### config.mk
export PLATFORM = asap7
export DESIGN_NAME = bsr_sipo_rx
export DESIGN_NICKNAME = d
export VERILOG_FILES = /design/src/rtl/bsr_pkg.sv /design/src/rtl/bsr_bit_counter.sv /design/src/rtl/bsr_sipo_rx.sv
export SDC_FILE = /design/constraint.sdc
export NUM_CORES = 1
export LEC_CHECK = 0
export BUFFER_PORTS_ARGS = -buffer_cell BUFx3_ASAP7_75t_R
export CAP_MARGIN = 20
export CORE_ASPECT_RATIO = 1.5
export CORE_MARGIN = 0.75
export CORE_UTILIZATION = 24
export CORNER = WC
export CTS_BUF_LIST = BUFx16f_ASAP7_75t_R
export DETAILED_ROUTE_END_ITERATION = 10
export MAX_ROUTING_LAYER = M5
export PLACE_DENSITY = 0.45
export RECOVER_POWER = 25
export SLEW_MARGIN = 20
export SYNTH_ARGS = -nofsm -noshare
export SYNTH_HDL_FRONTEND = slang
export SYNTH_HIERARCHICAL = 1
export SYNTH_MINIMUM_KEEP_SIZE = 0
export SYNTH_SLANG_ARGS = --single-unit
export TNS_END_PERCENT = 50
### constraint.sdc
# times in ps, capacitances in fF
create_clock -name clk -period 460 [get_ports clk]
set_clock_uncertainty 15 [all_clocks]
set_input_delay 0 -clock clk [delete_from_list [all_inputs] [get_ports clk]]
set_output_delay 0 -clock clk [all_outputs]
set_load 2 [all_outputs]
### src/rtl/bsr_pkg.sv
// Shared types and constants for the serial-in, parallel-out receiver.
// The frame FSM state type and the shift-direction encodings live here.
package bsr_pkg;

    typedef enum logic {
        IDLE  = 1'b0,
        SHIFT = 1'b1
    } bsr_state_e;

    localparam logic MODE_LEFT  = 1'b1;
    localparam logic MODE_RIGHT = 1'b0;

endpackage

### src/rtl/bsr_bit_counter.sv
// Counts accepted bits of a frame and flags the edge that takes in the final bit.
// The count wraps to zero on that edge, so it never reaches WIDTH.
module bsr_bit_counter #(
    parameter int WIDTH = 4
) (
    input  logic clk,
    input  logic rst,
    input  logic inc,
    input  logic clr,
    output logic done
);

    localparam int CW = $clog2(WIDTH + 1);
    localparam logic [CW-1:0] LAST = CW'(WIDTH - 1);

    logic [CW-1:0] count;
    logic [CW-1:0] count_next;

    assign done = inc && (count == LAST);

    always_comb begin
        count_next = count;
        if (clr || done) begin
            count_next = '0;
        end else if (inc) begin
            count_next = count + 1'b1;
        end
    end

    always_ff @(posedge clk or negedge rst) begin
        if (!rst) begin
            count <= '0;
        end else begin
            count <= count_next;
        end
    end

endmodule

### src/rtl/bsr_sipo_rx.sv
// Serial-in, parallel-out receiver: assembles WIDTH-bit frames from a gated bit stream.
// The shift direction is chosen by mode at the first bit and held for the whole frame.
module bsr_sipo_rx
    import bsr_pkg::*;
#(
    parameter int WIDTH = 4
) (
    input  logic             clk,
    input  logic             rst,
    input  logic             sin,
    input  logic             sin_en,
    input  logic             mode,
    input  logic             clr,
    output logic [WIDTH-1:0] pout,
    output logic             pout_valid,
    output logic             busy
);

    bsr_state_e       state;
    bsr_state_e       state_next;
    logic [WIDTH-1:0] shreg;
    logic [WIDTH-1:0] shreg_next;
    logic [WIDTH-1:0] shifted;
    logic [WIDTH-1:0] pout_next;
    logic             pout_valid_next;
    logic             frame_mode;
    logic             frame_mode_next;
    logic             cur_mode;
    logic             inc;
    logic             done;

    // clr wins over sin_en, so the bit presented alongside clr is never counted.
    assign inc  = sin_en && !clr;
    assign busy = (state == SHIFT);

    bsr_bit_counter #(
        .WIDTH(WIDTH)
    ) u_bit_counter (
        .clk (clk),
        .rst (rst),
        .inc (inc),
        .clr (clr),
        .done(done)
    );

    // The first bit of a frame uses the live mode; later bits use the latched one.
    assign cur_mode = (state == IDLE) ? mode : frame_mode;
    assign shifted  = (cur_mode == MODE_LEFT) ? {shreg[WIDTH-2:0], sin}
                                              : {sin, shreg[WIDTH-1:1]};

    always_comb begin
        state_next      = state;
        shreg_next      = shreg;
        frame_mode_next = frame_mode;
        pout_next       = pout;
        pout_valid_next = 1'b0;
        if (clr) begin
            state_next = IDLE;
            shreg_next = '0;
        end else if (sin_en) begin
            if (state == IDLE) begin
                frame_mode_next = mode;
            end
            if (done) begin
                state_next      = IDLE;
                shreg_next      = '0;
                pout_next       = shifted;
                pout_valid_next = 1'b1;
            end else begin
                state_next = SHIFT;
                shreg_next = shifted;
            end
        end
    end

    always_ff @(posedge clk or negedge rst) begin
        if (!rst) begin
            state      <= IDLE;
            shreg      <= '0;
            frame_mode <= MODE_LEFT;
            pout       <= '0;
            pout_valid <= 1'b0;
        end else begin
            state      <= state_next;
            shreg      <= shreg_next;
            frame_mode <= frame_mode_next;
            pout       <= pout_next;
            pout_valid <= pout_valid_next;
        end
    end

endmodule

==> run metrics <==
portion of the post-synthesis area used by sequential elements=0.438; Routed Antenna Nets=0; Worst Setup Slack, final=about 70 ps; number of cells on the worst hold path=3; R2R Setup Slk=71 ps; Post-Place Worst Slack=57.1 ps; sort of element at the end of the critical path=flip-flop; pin count of the biggest net entering global routing=15; starting density of the core=0.243; class of the tightest hold or removal check=input pin to flip-flop; number of failing setup endpoints in the final timing report=0; worst path cell trace=OR3x1, NOR2x1, INVx2, OR3x2, INVx4, AO31x2; Max Transition Viols Final=0; fin nets=around 120; cell area after synthesis=around 12 um^2; CP startpoint kind=flip-flop; drt initial violations=33; max capacitance violation total=0; minimum hold slack=approximately 0.82 ps; post-layout min period=389 ps; later-pin clock latency in the skew report=49 ps; number of port buffers=11; GPL Wtd Cong=0.453; synthesized netlist cell count=just over 80; half-perimeter wire length of the detailed placement result=~170 um; worst max-slew margin expressed relative to the limit=0.690; DRC violations left=0; placement-stage cell area=between 15 and 20 um^2; status=finished, final reports clean; biggest cell delay along the critical path=~110 ps; Final TNS setup=0 ps; fin area=16.5 um^2; number of buffers inserted during clock tree synthesis=3; transition time of the tightest slew-check pin=between 90 and 100 ps; Max Fclk=approximately 2600 MHz; type of the setup path with the least slack=flip-flop to flip-flop; antenna diode instance count=0; vias post-DR=788; Die Width=around 7.3 um; via count normalized by instance count=approximately 4.5; number of cells traversed by the worst register-to-register path=6; unrepaired setup endpoints after global routing=false; worst path arrival time=392 ps; largest driver fanout on the critical path=5; total buffers and inverters traversed by the critical path=2; count of state elements after synthesis=14; number of logic stages on the critical path including buffering=6; Worst EP required=about 460 ps; number of global-route vias before repair=between 700 and 800; share of final-layout standard cells stronger than drive strength 1=0.387; crit share post-route=0.845; overall routing resource usage=0.0521; VDD IR-drop max=3.23 mV; area of the placeable core=approximately 50 um^2; overall routed net length=~220 um; global-route wire length before repair=355 um; die area=between 70 and 80 um^2; I/O pin count=12; master cell of the clock root buffer=BUFx16f; clk sink count=14; number of endpoints with negative hold slack in the final report=0; static leakage=~160 nW; Clk pin slew, worst setup/hold paths=about 13 ps; maximum clock path buffer count=2; number of H-tree levels=1; CP top delay family=simple AND/OR/NAND/NOR gates; die extent in y=slightly above 10 um; TritonCTS clock tree=built; number of unique standard cell types used by synthesis=29; fill cell instance count of the final layout=246; P&R area growth vs syn=35.7%; Syn. warnings=33; slowest cell on the critical path=DFFASRHQNx1; wire length per cell after detailed routing=between 1 and 1.5 um; synthesized area divided by synthesized cell count=0.146 um^2; global route overflow=0; highest-count cells in the layout ignoring fill and taps=14 x INVx1, 14 x DFFASRHQNx1, 14 x TIEHIx1, 10 x BUFx3, 6 x BUFx2; Design Power=roughly 0.084 mW; Cell Rows=32; Detailed Routing Iterations Pass 1=2; power density over cell area=5110 mW/mm^2
## path summary, 6_finish.rpt
check,from,end
worst max-delay path,u_bit_counter/count[0],pout[1]
worst min-delay path,sin,pout[3]
worst max register to register,u_bit_counter/count[0],pout[1]
worst min register to register,pout[0],pout[0]
max in group asynchronous,rst,frame_mode
min in group asynchronous,rst,u_bit_counter/count[2]
## kinds of logic (layout without fill, tap and decap cells)
group / count (synthesis) / count (layout) / synth area share
other: 2 / 14 / 0.00721
AOI/OAI and AO/OA: 18 / 18 / 0.226
buffers and inverters: 23 / 39 / 0.112
DFF: 14 / 14 / 0.438
and+or+nand+nor: 25 / 25 / 0.204
xor gates and xnor gates: 1 / 1 / 0.0132
## layer usage
| metal | GRT usage | routed length [um] |
|---|---|---|
| M7 | - | 0 |
| M2 | 0.0764 | 80 |
| M6 | - | 0 |
| M3 | 0.0889 | 118 |
| M5 | 0.0195 | 10 |
| M4 | 0.00815 | 8 |
## through the flow
step	utilization	instances
final	0.330	175
after global placement	0.304	167
after detailed placement	0.304	167
after global routing	0.330	175
after floorplan	-	95
after CTS	0.330	175
## what timing repair did
item / CTS / global route
gates resized for setup: 0 / 0
setup buffers: 0 / 0
hold endpoints to repair: 18 / 0
hold buffers: 4 / 0
## final cells by class
cell class / count / area (um^2) / area share
multi-input combinational: 44 / 5.38 / 0.327
tap: 64 / 1.87 / 0.113
clock buffer: 3 / 0.962 / 0.0585
clock inverter: 1 / 0.0583 / 0.00354
tie: 14 / 0.612 / 0.0372
inverter: 19 / 0.962 / 0.0585
timing repair buffer: 16 / 1.31 / 0.0797
sequential: 14 / 5.31 / 0.322
## registers in the layout, summed over array words and instances, names as in the netlist
register,cells
pout,4
shreg,4
u_bit_counter/count,3
busy,1
frame_mode,1
pout_valid,1
## synth_stat cells
cell type / count / area, um^2
AND2x4: 1 / 0.146
AND3x2: 2 / 0.204
AO31x2: 3 / 0.700
OAI21x1: 1 / 0.117
DFFASRHQNx1: 14 / 5.31
AO32x1: 3 / 0.350
AND4x1: 2 / 0.204
AND3x1: 2 / 0.175
XNOR2x2: 1 / 0.160
BUFx6f: 1 / 0.146
OR2x6: 1 / 0.175
INVx4: 2 / 0.175
TIEHIx1: 2 / 0.0875
OR3x2: 1 / 0.102
OR3x1: 4 / 0.350
INVx2: 3 / 0.175
AO21x1: 4 / 0.350
INVx1: 14 / 0.612
BUFx2: 1 / 0.0729
AO221x2: 1 / 0.160
OA21x2: 2 / 0.204
BUFx3: 2 / 0.175
OR4x1: 1 / 0.102
AND5x1: 2 / 0.233
NAND2x1: 2 / 0.175
OA31x2: 3 / 0.656
AOI221x1: 1 / 0.204
AND2x2: 3 / 0.262
NOR2x1: 4 / 0.350
## power by group
group	leakage [nW]	switching, mW	total (mW)	internal, mW
sequential	28.7	0.00133	0.0222	0.0208
clock	21.9	0.0125	0.0481	0.0356
combinational	113	0.00723	0.0138	0.00650
total	164	0.0211	0.0841	0.0629
## tightest hold or removal path, delay by kind of cell
family / cells / cell delay [ps]
buffers and inverters: 1 / 25
and+or+nand+nor: 1 / 24
AOI/OAI and AO/OA: 1 / 35
No activity file was read; power rests on OpenSTA's default activity.
